This run uses the IHP SG13G2 PDK with a modified .lib file. The gates' delay, capacitance and power values were changed, so the results differ from those of the original IHP SG13G2. The other PDK files (.lef, .gds, wire RC) are unchanged.

### src/rtl/vend_pkg.sv
// Shared types and constants for the vending sequencing controller:
// FSM state encoding, coin values, payout denominations and coin-decode helpers.
package vend_pkg;

  typedef enum logic [1:0] {
    COLLECT = 2'd0,
    VEND    = 2'd1,
    PAYOUT  = 2'd2,
    FAULT   = 2'd3
  } vend_state_e;

  localparam logic [2:0] VAL1 = 3'd1;
  localparam logic [2:0] VAL2 = 3'd2;
  localparam logic [2:0] VAL5 = 3'd5;

  localparam logic [2:0] PAY_BIG   = 3'd2;
  localparam logic [2:0] PAY_SMALL = 3'd1;

  // Value of the single coin that wins arbitration (coin5 > coin2 > coin1).
  function automatic logic [2:0] coin_value(input logic c5, input logic c2, input logic c1);
    logic [2:0] v;
    if (c5) begin
      v = VAL5;
    end else if (c2) begin
      v = VAL2;
    end else if (c1) begin
      v = VAL1;
    end else begin
      v = 3'd0;
    end
    return v;
  endfunction

  function automatic logic coin_multi(input logic c5, input logic c2, input logic c1);
    return (c5 & (c2 | c1)) | (c2 & c1);
  endfunction

endpackage

### src/rtl/ack_watchdog.sv
// Request/acknowledge wait counter for the hopper handshakes; flags expiry after
// ACK_TIMEOUT request-high cycles without ack. Exists only with VEND_CTRL_TIMEOUT_EN.
`ifdef VEND_CTRL_TIMEOUT_EN
module ack_watchdog #(
  parameter int unsigned ACK_TIMEOUT = 15
) (
  input  logic clk,
  input  logic rst,
  input  logic req,
  input  logic ack,
  output logic expired
);

  localparam int unsigned CNT_W = (ACK_TIMEOUT < 2) ? 1 : $clog2(ACK_TIMEOUT);
  localparam logic [CNT_W-1:0] LAST = CNT_W'(ACK_TIMEOUT - 1);

  logic [CNT_W-1:0] cnt_r;
  logic             waiting_s;

  assign waiting_s = req & ~ack;
  assign expired   = waiting_s & (cnt_r == LAST);

  // Wait counter: any cycle without an outstanding unanswered request restarts it.
  always_ff @(posedge clk or posedge rst) begin
    if (rst) begin
      cnt_r <= '0;
    end else if (waiting_s && !expired) begin
      cnt_r <= cnt_r + CNT_W'(1);
    end else begin
      cnt_r <= '0;
    end
  end

endmodule
`endif

### src/rtl/vend_ctrl.sv
// Vending sequencer: coin credit accumulation, product vend handshake and greedy
// change payout. Optional hopper timeout/FAULT state under VEND_CTRL_TIMEOUT_EN.
module vend_ctrl
  import vend_pkg::*;
#(
  parameter int unsigned PRICE       = 3,
  parameter int unsigned CREDIT_W    = 4,
  parameter int unsigned ACK_TIMEOUT = 15
) (
  input  logic                clk,
  input  logic                rst,
  input  logic                coin1,
  input  logic                coin2,
  input  logic                coin5,
  input  logic                cancel,
  output logic                vend_req,
  input  logic                vend_ack,
  output logic                pay1_req,
  output logic                pay2_req,
  input  logic                pay_ack,
  output logic [CREDIT_W-1:0] credit,
  output logic                coin_rej,
  output logic                busy,
  output logic                fault
);

  localparam int unsigned CW1        = CREDIT_W + 1;
  localparam int unsigned MAX_CREDIT = (1 << CREDIT_W) - 1;
  localparam logic [CREDIT_W:0]   MAX_W   = CW1'(MAX_CREDIT);
  localparam logic [CREDIT_W:0]   PRICE_W = CW1'(PRICE);
  localparam logic [CREDIT_W-1:0] PRICE_C = CREDIT_W'(PRICE);
  localparam logic [CREDIT_W-1:0] PAY2_C  = CREDIT_W'(PAY_BIG);
  localparam logic [CREDIT_W-1:0] PAY1_C  = CREDIT_W'(PAY_SMALL);

  if (PRICE < 1 || PRICE > MAX_CREDIT || ACK_TIMEOUT < 1) begin : g_bad_params
    $error("vend_ctrl: PRICE or ACK_TIMEOUT out of range");
  end

  vend_state_e         state_r, state_s;
  logic [CREDIT_W-1:0] credit_r, credit_s;
  logic                vend_req_r, vend_req_s;
  logic                pay1_req_r, pay1_req_s;
  logic                pay2_req_r, pay2_req_s;
  logic                coin_rej_r, coin_rej_s;
  logic                busy_r, busy_s;
  logic                coin_any_s;
  logic                pay_acked_s;
  logic [CREDIT_W:0]   sum_s;

  assign coin_any_s = coin1 | coin2 | coin5;
  assign sum_s      = {1'b0, credit_r} + CW1'(coin_value(coin5, coin2, coin1));

`ifdef VEND_CTRL_TIMEOUT_EN
  logic fault_r, fault_s;
  logic expired_s;

  ack_watchdog #(
    .ACK_TIMEOUT(ACK_TIMEOUT)
  ) u_ack_watchdog (
    .clk    (clk),
    .rst    (rst),
    .req    (vend_req_r | pay1_req_r | pay2_req_r),
    .ack    ((vend_req_r & vend_ack) | ((pay1_req_r | pay2_req_r) & pay_ack)),
    .expired(expired_s)
  );
`endif

  // Next-state, credit arithmetic and next values of every registered output.
  always_comb begin
    state_s     = state_r;
    credit_s    = credit_r;
    coin_rej_s  = 1'b0;
    pay_acked_s = 1'b0;
    vend_req_s  = 1'b0;
    pay1_req_s  = 1'b0;
    pay2_req_s  = 1'b0;
    busy_s      = 1'b0;

    case (state_r)
      COLLECT: begin
        if (cancel && (credit_r != '0)) begin
          state_s    = PAYOUT;
          coin_rej_s = coin_any_s;
        end else if (coin_any_s) begin
          if (sum_s > MAX_W) begin
            coin_rej_s = 1'b1;
          end else begin
            credit_s   = sum_s[CREDIT_W-1:0];
            coin_rej_s = coin_multi(coin5, coin2, coin1);
            if (sum_s >= PRICE_W) begin
              state_s = VEND;
            end else begin
              state_s = COLLECT;
            end
          end
        end else begin
          state_s = COLLECT;
        end
      end
      VEND: begin
        coin_rej_s = coin_any_s;
        if (vend_req_r && vend_ack) begin
          credit_s = credit_r - PRICE_C;
          if (credit_s == '0) begin
            state_s = COLLECT;
          end else begin
            state_s = PAYOUT;
          end
        end else begin
          state_s = VEND;
        end
      end
      PAYOUT: begin
        coin_rej_s = coin_any_s;
        if ((pay1_req_r || pay2_req_r) && pay_ack) begin
          pay_acked_s = 1'b1;
          credit_s    = credit_r - (pay2_req_r ? PAY2_C : PAY1_C);
          if (credit_s == '0) begin
            state_s = COLLECT;
          end else begin
            state_s = PAYOUT;
          end
        end else begin
          state_s = PAYOUT;
        end
      end
      FAULT: begin
        coin_rej_s = coin_any_s;
        state_s    = FAULT;
      end
      default: begin
        coin_rej_s = coin_any_s;
        state_s    = COLLECT;
      end
    endcase

`ifdef VEND_CTRL_TIMEOUT_EN
    if (expired_s) begin
      state_s     = FAULT;
      credit_s    = credit_r;
      pay_acked_s = 1'b0;
    end else begin
      state_s = state_s;
    end
    fault_s = (state_s == FAULT);
`endif

    vend_req_s = (state_s == VEND);
    // A just-acked pay request stays low for one cycle before the next coin.
    if ((state_s == PAYOUT) && !pay_acked_s) begin
      pay2_req_s = (credit_s >= PAY2_C);
      pay1_req_s = (credit_s <  PAY2_C);
    end else begin
      pay2_req_s = 1'b0;
      pay1_req_s = 1'b0;
    end
    busy_s = (state_s == VEND) || (state_s == PAYOUT);
  end

  // State, credit and output registers.
  always_ff @(posedge clk or posedge rst) begin
    if (rst) begin
      state_r    <= COLLECT;
      credit_r   <= '0;
      vend_req_r <= 1'b0;
      pay1_req_r <= 1'b0;
      pay2_req_r <= 1'b0;
      coin_rej_r <= 1'b0;
      busy_r     <= 1'b0;
    end else begin
      state_r    <= state_s;
      credit_r   <= credit_s;
      vend_req_r <= vend_req_s;
      pay1_req_r <= pay1_req_s;
      pay2_req_r <= pay2_req_s;
      coin_rej_r <= coin_rej_s;
      busy_r     <= busy_s;
    end
  end

`ifdef VEND_CTRL_TIMEOUT_EN
  // Sticky fault flag; only rst leaves FAULT.
  always_ff @(posedge clk or posedge rst) begin
    if (rst) begin
      fault_r <= 1'b0;
    end else begin
      fault_r <= fault_s;
    end
  end
  assign fault = fault_r;
`else
  assign fault = 1'b0;
`endif

  assign vend_req = vend_req_r;
  assign pay1_req = pay1_req_r;
  assign pay2_req = pay2_req_r;
  assign credit   = credit_r;
  assign coin_rej = coin_rej_r;
  assign busy     = busy_r;

endmodule

### config.mk
export PLATFORM = ihp-sg13g2
export DESIGN_NAME = vend_ctrl
export DESIGN_NICKNAME = d
export VERILOG_FILES = /design/src/rtl/vend_pkg.sv /design/src/rtl/ack_watchdog.sv /design/src/rtl/vend_ctrl.sv
export SDC_FILE = /design/constraint.sdc
export NUM_CORES = 1
export LEC_CHECK = 0
export BUFFER_PORTS_ARGS = -buffer_cell sg13g2_buf_2
export CAP_MARGIN = 20
export CORE_AREA = 18 18 81 84
export DETAILED_ROUTE_END_ITERATION = 16
export DIE_AREA = 0 0 99 102
export LIB_FILES = /design/modified/sg13g2_stdcell_typ_1p20V_25C.lib
export PLACE_DENSITY = 0.67
export SLEW_MARGIN = 20
export SYNTH_ARGS = -nofsm -noshare
export SYNTH_HDL_FRONTEND = slang
export SYNTH_SLANG_ARGS = --single-unit
### constraint.sdc
create_clock -name clk -period 2 [get_ports clk]
set_clock_uncertainty 0.05 [all_clocks]
set_input_delay 0.1 -clock clk [delete_from_list [all_inputs] [get_ports clk]]
set_output_delay 0.1 -clock clk [all_outputs]
set_load 0.005 [all_outputs]
### ihp-sg13g2_excerpts/config.mk
# Excerpt of ihp-sg13g2/config.mk
# The design's config.mk overrides what is set with ?=.
export DONT_USE_CELLS += \
sg13g2_lgcp_1 \
sg13g2_sighold \
sg13g2_slgcp_1 \
sg13g2_dfrbp_2
export MIN_ROUTING_LAYER    ?= Metal2
export MAX_ROUTING_LAYER    ?= Metal5
### ihp-sg13g2_excerpts/tech.lef
# Excerpt of ihp-sg13g2/lef/sg13g2_tech.lef
LAYER Metal1
  TYPE ROUTING ;
  DIRECTION HORIZONTAL ;
  PITCH 0.42 ;
  WIDTH 0.16 ;
END Metal1
LAYER Metal2
  TYPE ROUTING ;
  DIRECTION VERTICAL ;
  PITCH 0.48 ;
  WIDTH 0.20 ;
END Metal2
LAYER Metal3
  TYPE ROUTING ;
  DIRECTION HORIZONTAL ;
  PITCH 0.42 ;
  WIDTH 0.20 ;
END Metal3
LAYER Metal4
  TYPE ROUTING ;
  DIRECTION VERTICAL ;
  PITCH 0.48 ;
  WIDTH 0.20 ;
END Metal4
LAYER Metal5
  TYPE ROUTING ;
  DIRECTION HORIZONTAL ;
  PITCH 0.42 ;
  WIDTH 0.20 ;
END Metal5
# Excerpt of ihp-sg13g2/lef/sg13g2_stdcell.lef
SITE CoreSite
  CLASS CORE ;
  SIZE 0.48 BY 3.78 ;
END CoreSite
### ihp-sg13g2_excerpts/setRC.tcl
# Excerpt of ihp-sg13g2/setRC.tcl
# kohm/um and pF/um, for estimates until the routed wires are extracted.
set_layer_rc -layer Metal2 -resistance 2.53519E-03 -capacitance 1.69121E-04
set_layer_rc -layer Metal3 -resistance 1.54329E-03 -capacitance 1.82832E-04
set_layer_rc -layer Metal4 -resistance 6.31424E-04 -capacitance 1.66454E-04
set_layer_rc -layer Metal5 -resistance 6.84051E-04 -capacitance 8.57431E-05
set_wire_rc -signal -resistance 2.07259E-03 -capacitance 1.73072E-04
set_wire_rc -clock -resistance 2.48603E-03 -capacitance 1.44812E-04
### ihp-sg13g2_excerpts/modified/cells.lib
/* modified .lib (not the original values) */
/* An excerpt, not the whole library; the values are the modified ones that the flow read. Cells:
   for some kinds of gate, the type with the most instances after synthesis. Some cells of the worst
   setup path after synthesis are included. Delay tables are given for some arcs of that path, cut
   to the rows and columns near its slews and loads. Of an arc's conditions, only those that set its
   delay on the path are kept. Further tables are examples, with their first few index points only.
   Other cells, attributes and tables are omitted. */
/* /design/modified/sg13g2_stdcell_typ_1p20V_25C.lib (modified) */
library (sg13g2_stdcell_typ_1p20V_25C) {
  delay_model : table_lookup;
  capacitive_load_unit (1,pf);
  leakage_power_unit : "1pW";
  time_unit : "1ns";
  voltage_unit : "1V";
  nom_voltage : 1.2;
  power_lut_template (POWER_7x7ds1) {
    variable_1 : input_transition_time;
    variable_2 : total_output_net_capacitance;
  }
  lu_table_template (TIMING_DELAY_7x7ds1) {
    variable_1 : input_net_transition;
    variable_2 : total_output_net_capacitance;
  }
  power_lut_template (passive_POWER_7x1ds1) {
    variable_1 : input_transition_time;
  }
  cell (sg13g2_a221oi_1) {
    area : 14.5152;
    pin (Y) {
      direction : "output";
      function : "!((A1*A2)+(B1*B2)+C1)";
      timing () {
        related_pin : "B1";
        timing_sense : negative_unate;
        timing_type : combinational;
        when : "(A1 * !A2 * B2 * !C1)";
        cell_rise (TIMING_DELAY_7x7ds1) {
          index_1 ("0.0186, 0.0966, 0.174");
          index_2 ("0.001, 0.0234");
          values ( \
            "0.157469, 0.488783", \
            "0.201473, 0.537817", \
            "0.233617, 0.580663" \
          );
        }
      }
    }
    pin (A1) {
      direction : "input";
      capacitance : 0.00302588;
    }
    pin (A2) {
      direction : "input";
      capacitance : 0.00306252;
    }
    pin (B1) {
      direction : "input";
      capacitance : 0.00298302;
    }
    pin (B2) {
      direction : "input";
      capacitance : 0.003081;
    }
    pin (C1) {
      direction : "input";
      capacitance : 0.00291302;
    }
  }
  cell (sg13g2_a22oi_1) {
    area : 10.8486;
    cell_leakage_power : 61.1006;
    pin (Y) {
      direction : "output";
      function : "!((A1*A2)+(B1*B2))";
    }
    pin (A1) {
      direction : "input";
      capacitance : 0.00316568;
    }
    pin (A2) {
      direction : "input";
      capacitance : 0.0031576;
    }
    pin (B1) {
      direction : "input";
      capacitance : 0.00309863;
    }
    pin (B2) {
      direction : "input";
      capacitance : 0.0030757;
    }
  }
  cell (sg13g2_and3_1) {
    area : 12.7008;
    cell_leakage_power : 105.597;
    pin (X) {
      direction : "output";
      function : "(A*B*C)";
      timing () {
        related_pin : "A";
        timing_sense : positive_unate;
        timing_type : combinational;
        cell_rise (TIMING_DELAY_7x7ds1) {
          index_1 ("0.0186, 0.0966, 0.174");
          index_2 ("0.001, 0.0234");
          values ( \
            "0.124063, 0.228401", \
            "0.167946, 0.272989", \
            "0.199892, 0.307053" \
          );
        }
      }
    }
    pin (A) {
      direction : "input";
      capacitance : 0.00240893;
    }
    pin (B) {
      direction : "input";
      capacitance : 0.00238869;
    }
    pin (C) {
      direction : "input";
      capacitance : 0.00239636;
    }
  }
  cell (sg13g2_buf_16) {
    area : 45.36;
    pin (X) {
      direction : "output";
      function : "A";
      timing () {
        related_pin : "A";
        timing_sense : positive_unate;
        timing_type : combinational;
        cell_fall (TIMING_DELAY_7x7ds1) {
          index_1 ("0.0186, 0.0966");
          index_2 ("0.001, 0.3744");
          values ( \
            "0.0624917, 0.128264", \
            "0.0991554, 0.166209" \
          );
        }
      }
    }
    pin (A) {
      direction : "input";
      capacitance : 0.0165384;
    }
  }
  cell (sg13g2_buf_8) {
    area : 23.5872;
    cell_leakage_power : 380.98;
    pin (X) {
      direction : "output";
      function : "A";
      internal_power () {
        related_pin : "A";
        rise_power (POWER_7x7ds1) {
          index_1 ("0.0186, 0.0966, 0.174");
          index_2 ("0.001, 0.1872, 0.312");
          values ( \
            "0.0258342, 0.0287888, 0.0289383", \
            "0.0253253, 0.0273698, 0.0280767", \
            "0.0256433, 0.0269419, 0.0271033" \
          );
        }
      }
    }
    pin (A) {
      direction : "input";
      capacitance : 0.00830881;
    }
  }
  cell (sg13g2_dfrbpq_1) {
    area : 48.9888;
    cell_leakage_power : 270.573;
    pin (Q) {
      direction : "output";
      function : "IQ";
      timing () {
        related_pin : "CLK";
        timing_sense : non_unate;
        timing_type : rising_edge;
        cell_fall (TIMING_DELAY_7x7ds1) {
          index_1 ("0.0186, 0.0966, 0.174");
          index_2 ("0.001, 0.0234");
          values ( \
            "0.175885, 0.238395", \
            "0.218759, 0.281412", \
            "0.247582, 0.310202" \
          );
        }
      }
    }
    pin (CLK) {
      direction : "input";
      capacitance : 0.00271429;
      internal_power () {
        rise_power (passive_POWER_7x1ds1) {
          index_1 ("0.0186, 0.0966, 0.174");
          values ( \
            "0.0121515, 0.0117266, 0.0117556" \
          );
        }
      }
    }
    pin (D) {
      direction : "input";
      capacitance : 0.00139123;
    }
    pin (RESET_B) {
      direction : "input";
      capacitance : 0.00498493;
    }
    ff (IQ,IQN) {
      clear : "RESET_B'";
      clocked_on : "CLK";
      next_state : "D";
    }
  }
  cell (sg13g2_inv_1) {
    area : 5.4432;
    cell_leakage_power : 45.9923;
    pin (Y) {
      direction : "output";
      function : "!(A)";
      timing () {
        related_pin : "A";
        timing_sense : negative_unate;
        timing_type : combinational;
        cell_rise (TIMING_DELAY_7x7ds1) {
          index_1 ("0.0186, 0.0966, 0.174");
          index_2 ("0.001, 0.0234, 0.039");
          values ( \
            "0.0228268, 0.0942356, 0.142232", \
            "0.0442151, 0.141391, 0.1913", \
            "0.0548998, 0.178743, 0.234473" \
          );
        }
      }
    }
    pin (A) {
      direction : "input";
      capacitance : 0.00243733;
    }
  }
  cell (sg13g2_mux2_1) {
    area : 18.144;
    cell_leakage_power : 110.853;
    pin (X) {
      direction : "output";
      function : "(!S*A0)+(S*A1)";
      timing () {
        related_pin : "A0";
        timing_sense : positive_unate;
        timing_type : combinational;
        cell_rise (TIMING_DELAY_7x7ds1) {
          index_1 ("0.0186, 0.0966");
          index_2 ("0.001, 0.0234, 0.039");
          values ( \
            "0.0894269, 0.169364, 0.21961", \
            "0.129626, 0.209939, 0.260294" \
          );
        }
      }
    }
    pin (A0) {
      direction : "input";
      capacitance : 0.00247469;
    }
    pin (A1) {
      direction : "input";
      capacitance : 0.0025673;
    }
    pin (S) {
      direction : "input";
      capacitance : 0.00449478;
    }
  }
  cell (sg13g2_nand2b_1) {
    area : 9.072;
    cell_leakage_power : 68.1675;
    pin (Y) {
      direction : "output";
      function : "!(!A_N*B)";
      internal_power () {
        related_pin : "B";
        rise_power (POWER_7x7ds1) {
          index_1 ("0.0186, 0.0966, 0.174");
          index_2 ("0.001, 0.0234, 0.039");
          values ( \
            "0.0023019, 0.00247442, 0.0024449", \
            "0.0021389, 0.0023258, 0.00235302", \
            "0.00228581, 0.00225782, 0.00229905" \
          );
        }
      }
    }
    pin (A_N) {
      direction : "input";
      capacitance : 0.00206281;
    }
    pin (B) {
      direction : "input";
      capacitance : 0.00278334;
    }
  }
  cell (sg13g2_nand3b_1) {
    area : 12.7008;
    pin (Y) {
      direction : "output";
      function : "!(!A_N*B*C)";
      timing () {
        related_pin : "A_N";
        timing_sense : positive_unate;
        timing_type : combinational;
        cell_fall (TIMING_DELAY_7x7ds1) {
          index_1 ("0.0186, 0.0966");
          index_2 ("0.001, 0.0234, 0.039");
          values ( \
            "0.129452, 0.363897, 0.522543", \
            "0.183105, 0.417583, 0.576682" \
          );
        }
      }
    }
    pin (A_N) {
      direction : "input";
      capacitance : 0.00204476;
    }
    pin (B) {
      direction : "input";
      capacitance : 0.00273524;
    }
    pin (C) {
      direction : "input";
      capacitance : 0.00275065;
    }
  }
  cell (sg13g2_nor2b_1) {
    area : 9.072;
    cell_leakage_power : 61.2213;
    pin (Y) {
      direction : "output";
      function : "!(A+!B_N)";
    }
    pin (A) {
      direction : "input";
      capacitance : 0.00239725;
    }
    pin (B_N) {
      direction : "input";
      capacitance : 0.00185806;
    }
  }
  cell (sg13g2_nor4_2) {
    area : 21.7728;
    pin (Y) {
      direction : "output";
      function : "!(A+B+C+D)";
      timing () {
        related_pin : "C";
        timing_sense : negative_unate;
        timing_type : combinational;
        cell_rise (TIMING_DELAY_7x7ds1) {
          index_1 ("0.0186, 0.0966");
          index_2 ("0.001, 0.0468, 0.078");
          values ( \
            "0.107958, 0.432477, 0.650119", \
            "0.135895, 0.463302, 0.681602" \
          );
        }
      }
    }
    pin (A) {
      direction : "input";
      capacitance : 0.00472228;
    }
    pin (B) {
      direction : "input";
      capacitance : 0.00468807;
    }
    pin (C) {
      direction : "input";
      capacitance : 0.00465109;
    }
    pin (D) {
      direction : "input";
      capacitance : 0.00453786;
    }
  }
  cell (sg13g2_o21ai_1) {
    area : 9.072;
    cell_leakage_power : 62.0536;
    pin (Y) {
      direction : "output";
      function : "!((A1+A2)*B1)";
      timing () {
        related_pin : "A1";
        timing_sense : negative_unate;
        timing_type : combinational;
        cell_rise (TIMING_DELAY_7x7ds1) {
          index_1 ("0.0186, 0.0966");
          index_2 ("0.001, 0.0234, 0.039");
          values ( \
            "0.0795414, 0.266116, 0.393871", \
            "0.113464, 0.304678, 0.43277" \
          );
        }
      }
    }
    pin (A1) {
      direction : "input";
      capacitance : 0.00333783;
    }
    pin (A2) {
      direction : "input";
      capacitance : 0.00330719;
    }
    pin (B1) {
      direction : "input";
      capacitance : 0.00317753;
    }
  }
  cell (sg13g2_or2_1) {
    area : 9.072;
    cell_leakage_power : 96.5118;
    pin (X) {
      direction : "output";
      function : "(A+B)";
      timing () {
        related_pin : "B";
        timing_sense : positive_unate;
        timing_type : combinational;
        cell_fall (TIMING_DELAY_7x7ds1) {
          index_1 ("0.174, 0.3294, 0.6408");
          index_2 ("0.001, 0.0234");
          values ( \
            "0.195497, 0.288848", \
            "0.24146, 0.339007", \
            "0.304745, 0.411664" \
          );
        }
      }
    }
    pin (A) {
      direction : "input";
      capacitance : 0.00199969;
    }
    pin (B) {
      direction : "input";
      capacitance : 0.00186067;
    }
  }
  cell (sg13g2_tielo) {
    area : 7.2576;
    cell_leakage_power : 43.9645;
    pin (L_LO) {
      direction : "output";
      function : "0";
    }
  }
  cell (sg13g2_xnor2_1) {
    area : 14.5152;
    cell_leakage_power : 132.442;
    pin (Y) {
      direction : "output";
      function : "!(A^B)";
      timing () {
        related_pin : "A";
        timing_sense : non_unate;
        timing_type : combinational;
        cell_rise (TIMING_DELAY_7x7ds1) {
          index_1 ("0.0186, 0.0966");
          index_2 ("0.001, 0.0234, 0.039");
          values ( \
            "0.0505884, 0.173366, 0.257003", \
            "0.0762022, 0.203282, 0.287257" \
          );
        }
      }
    }
    pin (A) {
      direction : "input";
      capacitance : 0.00550935;
    }
    pin (B) {
      direction : "input";
      capacitance : 0.00498654;
    }
  }
}
(results with the modified .lib)
[Yosys cells after proc, flatten, opt, wreduce, memory -nomap -nowiden]
Cells that the tools add are included.
Storage, ports and cells
  output and inout port bits: 10
  register bits: 11
  word-level logic and storage cells: 63
Operators by class
  bitwise logic cells: 5
  equal/unequal tests: 5
  $lt $le $gt $ge: 4
  reduce and logical (&&, ||, !) cells: 12
  $add $sub $neg: 3
  multiplexer cells: 27
Operators with widths (number)
  $mux 4: 5
  $mux 2: 9
  $pmux 4 s3: 1
  $mux 1: 9
  $logic_not 4->1: 2
  $pmux 2 s4: 1
  $eq 2x2->1 const B: 3
  $add 4x3->5: 1
  $ge 5x2->1 const B: 1
  $gt 5x4->1 const B: 1
  $eq 2x1->1 const B: 2
  $ge 4x2->1 const B: 1
  $logic_and 1x1->1: 4
  $lt 4x2->1 const B: 1
  $reduce_bool 4->1: 1
  $sub 4x2->4: 1
  $sub 4x2->4 const B: 1
  $mux 3: 1
  $or 1x1->1: 3
  $reduce_or 3->1: 1
  $and 1x1->1: 2
  $logic_not 2->1: 1
  $logic_or 1x1->1: 2
  $pmux 1 s2: 1
  $logic_not 1->1: 1

[Longest topological paths before layout]
  depth after elaboration: 13
  mapped depth: 8
  gate-level depth less buffers: 7

[Worst setup path after synthesis]
OpenSTA, ideal clock, no wires.
  path kind: reg2reg
  from: register state_r[1]
  to: register pay1_req_r (netlist: pay1_req)
  period minus slack after synthesis: 1.869 ns
  buffers on the path: 1
  cell stages (with the launch flop): 8
  required time: 1.782 ns
  setup slack: 0.131 ns
  data arrival time: 1.651 ns
  setup time: 0.168 ns
  path through: dfrbpq_1 > buf_16 > nand3b_1 > or2_1 > a221oi_1 > a21oi_1 > or3_1 > nor4_2
On the way
  elaborated cells between the ends (all ways): 15
  those cells by class: order compare: 1; eq/ne: 4; mux: 7; reduce/logical: 3
RTL lines
  start, declared: line vend_ctrl.sv:39  | vend_state_e state_r, state_s;
  start signal, assigned: line vend_ctrl.sv:171  | state_r <= state_s;
  $eq 2x2->1 (tied with other cells): line vend_ctrl.sv:79  | case (state_r)
  $pmux 4 s3 *: line vend_ctrl.sv:79
  net credit_s[3]: line vend_ctrl.sv:40  | logic [CREDIT_W-1:0] credit_r, credit_s;
  $lt 4x2->1 *: line vend_ctrl.sv:152  | pay1_req_s = (credit_s < PAY2_C);
  $mux 1 *: line vend_ctrl.sv:150  | if ((state_s == PAYOUT) && !pay_acked_s) begin
  net pay1_req_s: line vend_ctrl.sv:42  | logic pay1_req_r, pay1_req_s;
  end signal, assigned: line vend_ctrl.sv:174  | pay1_req_r <= pay1_req_s;
  end, declared: line vend_ctrl.sv:42
The timed path passes the listed nets; every way through them passes the cells marked *.

[Worst setup path after layout]
Same ends and word-level chain as after synthesis.

[Cells and area after synthesis, for the excerpt's cell types]
Instances and area
  dfrbpq_1: number 11, total area 538.9 sq um
  nand2b_1: number 10, total area 90.7 sq um
  nor2b_1: number 9, total area 81.6 sq um
  o21ai_1: number 9, total area 81.6 sq um
  inv_1: number 9, total area 49.0 sq um
  a22oi_1: number 8, total area 86.8 sq um
  buf_8: number 4, total area 94.3 sq um
  and3_1: number 3, total area 38.1 sq um
  nand3b_1: number 3, total area 38.1 sq um
  or2_1: number 3, total area 27.2 sq um
  mux2_1: number 2, total area 36.3 sq um
  a221oi_1: number 2, total area 29.0 sq um
  buf_16: number 1, total area 45.4 sq um
  nor4_2: number 1, total area 21.8 sq um
  xnor2_1: number 1, total area 14.5 sq um
  tielo: number 1, total area 7.3 sq um
  types not in the excerpt (14): number 47, total area 442.7 sq um
  all cells: number 124, total area 1723.4 sq um

[Cell delays on the worst setup path before layout]
OpenSTA, ideal clock, no wires.
Start of the path
  path kind: reg2reg
  launch clock arrival: 0.0000 ns
Arc by arc
  dfrbpq_1: arc CLK->Q, edge in and out rise->fall, slew at the input 0.0000 ns, load 0.0163 pF, arc delay 0.2082 ns, arrival at the output 0.2082 ns
  buf_16: arc A->X, edge in and out fall->fall, slew at the input 0.0664 ns, load 0.0242 pF, arc delay 0.0891 ns, arrival at the output 0.2973 ns
  nand3b_1: arc A_N->Y, edge in and out fall->fall, slew at the input 0.0219 ns, load 0.0153 pF, arc delay 0.2817 ns, arrival at the output 0.5790 ns
  or2_1: arc B->X, edge in and out fall->fall, slew at the input 0.2584 ns, load 0.0061 pF, arc delay 0.2421 ns, arrival at the output 0.8212 ns
  a221oi_1: arc B1->Y, edge in and out fall->rise, slew at the input 0.0611 ns, load 0.0056 pF, arc delay 0.2501 ns, arrival at the output 1.0713 ns
  a21oi_1: arc A2->Y, edge in and out rise->fall, slew at the input 0.2307 ns, load 0.0046 pF, arc delay 0.1999 ns, arrival at the output 1.2712 ns
  or3_1: arc A->X, edge in and out fall->fall, slew at the input 0.1192 ns, load 0.0060 pF, arc delay 0.2536 ns, arrival at the output 1.5248 ns
  nor4_2: arc C->Y, edge in and out fall->rise, slew at the input 0.0608 ns, load 0.0014 pF, arc delay 0.1258 ns, arrival at the output 1.6506 ns
End of the path
  data arrival time: 1.6506 ns
  required time: 1.7819 ns
  setup slack: 0.1313 ns

(results with the modified .lib)
==> results.md <==
GRT:
- The global-route wire length before repair is 5650 µm.
- In the global route stage, overall resource usage came out at 4.86%.
- The number of antenna violations at the first check in global routing came to 0.
- The maximum number of pins on one net before global-route repair is 9.
- After global routing the overflow that remains totals 0.
- The number of global-route vias before repair is 968.

Final layout:
- The share of cells above drive strength 1 is 17.3%.
- The area taken by flip-flops and latches is 543 µm².
- The fraction of the core area covered by cells at the end of the flow is 48.6%.
- The final non-filler cell total is 162.
- The multi-input gate area in the final layout is 985 µm².
- The layout overhead on the synthesized area is 13.2%.
- The fill cell total of the finished layout is 255.
- For this run, the post-layout net count is 171.
- Once layout is done, the placed cells without fillers occupy 0.00195 mm².
- The repair_antennas step left the layout with diodes totalling 0.

Setup path:
- STA classifies the critical path endpoint as a flip-flop.
- The maximum fanout count along the critical path is 2.
- STA classifies the critical path startpoint as a flip-flop.
- The worst setup path is of the reg -> reg kind.
- The data arrival time at the worst-slack endpoint is 1.85 ns.
- The launch point of the critical path is state_r[1].
- Data on the critical path is required at its endpoint by 1.95 ns.
- The startpoint identified for the worst register-to-register timing path is state_r[1].

Place:
- The placed instances occupy a cell area of 0.00183 mm².
- The weighted congestion at the end of routability-driven global placement is 0.461.
- The HPWL after detailed placement is 2740 µm.
- Port buffering added 16 buffers.
- The instance count after placement with tap cells included is 148.

Synthesis:
- After synthesis, the cell types taking the most area are dfrbpq_1 (31%), buf_8 (5.5%), nand2b_1 (5.3%), a22oi_1 (5.0%), nor2b_1 (4.7%).
- After synthesis the netlist holds a flip-flop and latch count of 11.
- The mean cell area of the mapped netlist is 13.9 µm².
- The top cell type by area accounts for 31.3% of the synthesized area.
- Among all flip-flop cells after synthesis, the most frequent one is dfrbpq_1.
- The number of warnings printed during yosys synthesis is 1.
- The netlist uses 30 different library cells.
- The part of the Yosys area used for sequential elements is 31.3%.
- The post-synthesis cell type with the largest combined area is dfrbpq_1.
- The cell area that synthesis handed to floorplanning was 0.00172 mm².
- The cell with the most instances after synthesis is dfrbpq_1.
- The cell count after synthesis came out at 124.
- The synthesized netlist net count is 132.
- The commonest cells after synthesis are dfrbpq_1 (11), nand2b_1 (10), inv_1 (9), nor2b_1 (9), o21ai_1 (9).

Die:
- In this run the horizontal extent of the chip is 99 µm.
- After floorplanning, the core was sized to cover 0.00401 mm².
- After floorplanning, the core was divided into 17 placement rows.
- For this floorplan the total number of well-tap instances is 0.
- 18 I/O pins were placed.
- The initial utilization of the core area, before any placement, comes to 43.0%.
- The die covers 0.0101 mm².
- The die is 102 µm tall.

Timing:
- In this run the tightest slew margin relative to its limit is 88.1%.
- For the pin with the worst max-slew slack, the measured transition is 0.299 ns.
- The final sum of negative setup slack is 0 ns.
- Hold timing on the final database bottoms out at a slack of 0.228 ns.
- The final count of pins violating max slew is 0.
- Setup violations remaining at the end of the flow were counted as 0.
- For this run, the top clock speed supported by timing is 525 MHz.
- For the finished layout, the period the worst path requires is 1.91 ns.
- The portion of the clock cycle consumed by the worst path in the final layout is 95.3%.
- The max-fanout violation count was 0.
- The hold violation total from the final report came to 0.

CTS:
- No sink is reached through more buffers than the 2 on the longest clock path.
- The cell at the root of the clock tree is buf_2.
- The total clock buffers created by CTS is 3.
- The clock transition at the register clock pins on the worst setup and hold paths after CTS is 0.06 ns.
- The TritonCTS clock tree is built.
- The number of hold buffers added after CTS was 0.
- The later pin in the worst-skew pair is clocked with a latency of 0.15 ns.
- The number of sinks driven by the clock tree is 11.
- The maximum level of the CTS H-tree is 1.

Power and ir drop:
- Sequential cells account for 47.1% of the total power.
- The clock network accounts for 6.3% of the total power.
- In this run the power spent charging and discharging nets is 375 µW.
- The switching portion of total power is 35.0%.
- The largest vdd supply drop is 3.64 mV.
- The leakage dissipation is 0.0972 µW.
- The combinational cell fraction of total power is 46.6%.
- The power density normalized to cell area is 550 mW/mm².
- Cell internal power was estimated by the tool at 698 µW.

Detailed routing:
- The final layout contains routed wiring with a total length of 3570 µm.
- The total number of vias is 989.
- The remaining design rule violation count is 0.
- The detailed-routing iteration count for the pre-antenna-repair pass is 4.
- The via-per-instance ratio is 6.10.
- The remaining number of nets flagged by the antenna check after routing is 0.
- The detailed router finished its first iteration with 161 violations.
- Dividing the detail-routed wire length by the instance count gives 22.0 µm.

Job:
- The max-capacitance violation count is 0.

Worst hold path:
- In this run the worst hold path is classified as in -> async.

Outcome:
- The run finished with clean final reports.
-- final cells by class --
cell class,count,area share (%)
repair buffers,41,16.9
flip-flops and latches,11,27.8
inverters,9,2.51
clock buffers,4,1.86
multi-input cells,96,50.5
tie cells,1,0.372
-- through the flow --
stage | power [µW] | worst slack [ns]
final | 1070 | 0.0937
after global routing | 1160 | -0.120
after CTS | 1030 | 0.103
after detailed placement | 967 | 0.135
after global placement | 954 | 0.178
after floorplan | 860 | 0.131
-- timing repair --
action	in CTS	in global routing
setup buffers	0	10
endpoints found under the setup margin	0	2
resized for setup	0	3
-- power groups by stage --
stage | logic (µW) | registers (µW) | clock network (µW)
6_report | 500 | 506 | 67.5
5_1_grt | 570 | 514 | 76.6
4_1_cts | 459 | 505 | 67.4
3_5_place_dp | 456 | 511 | 0
3_3_place_gp | 446 | 508 | 0
2_1_floorplan | 353 | 507 | 0
-- flip-flops by register name (all words and copies together), names as in the netlist --
| name | cells |
|---|---|
| pay1_req | 1 |
| state_r | 2 |
| coin_rej | 1 |
| pay2_req | 1 |
| credit | 4 |
| busy | 1 |
| vend_req | 1 |
-- layout by cell type (no fill, tap or decap), drive strengths merged --
cell and instances:
a21o 5, a21oi 8, a221oi 2, a22oi 8, and2 3, and3 3
buf 45, dfrbpq 11, inv 9, mux2 2, nand2 8, nand2b 10
nand3 3, nand3b 3, nand4 3, nor2 7, nor2b 9, nor3 1
nor4 2, o21ai 9, or2 5, or3 2, or4 1, tielo 1
xnor2 1, xor2 1
-- critical path, stage by stage, from the launching register on --
cell	delay [ns]
dfrbpq_2	0.22
nand3b_1	0.19
or2_1	0.22
a221oi_1	0.33
a21oi_1	0.30
or3_1	0.31
nor4_2	0.14
-- cells by family (layout without fill, tap and decap cells) --
logic type	count (synthesis)	count (layout)	synth area share (%)
AO/OA/AOI/OAI	32	32	19.4
buffers and inverters	16	54	11.8
AND/OR/NAND/NOR	60	60	33.4
other	1	1	0.421
XOR/XNOR	2	2	1.68
multiplexers	2	2	2.11
flip-flops	11	11	31.3
-- routing by layer --
| metal | global-route usage (%) | routed length, µm | vias up | part of all wire (%) |
|---|---|---|---|---|
| Metal1 | - | - | 512 | - |
| Metal2 | 12.9 | 1950 | 437 | 55 |
| Metal3 | 7.10 | 1430 | 40 | 40 |
| Metal4 | 0 | 185 | 0 | 5.2 |
| Metal5 | 0 | 0 | - | 0 |
-- path summary, 6_finish.rpt --
| path | end | slack [ns] | cells past startpoint |
|---|---|---|---|
| max | pay1_req | 0.09 | 6 |
| min | state_r[0] | 0.23 | 2 |
| max reg2reg | pay1_req | 0.09 | 6 |
| min reg2reg | credit[0] | 0.46 | 2 |
| max in group asynchronous | credit[3] | 1.45 | 3 |
| min in group clk | coin_rej | 0.24 | 3 |
No activity file was read; power rests on OpenSTA's default activity.
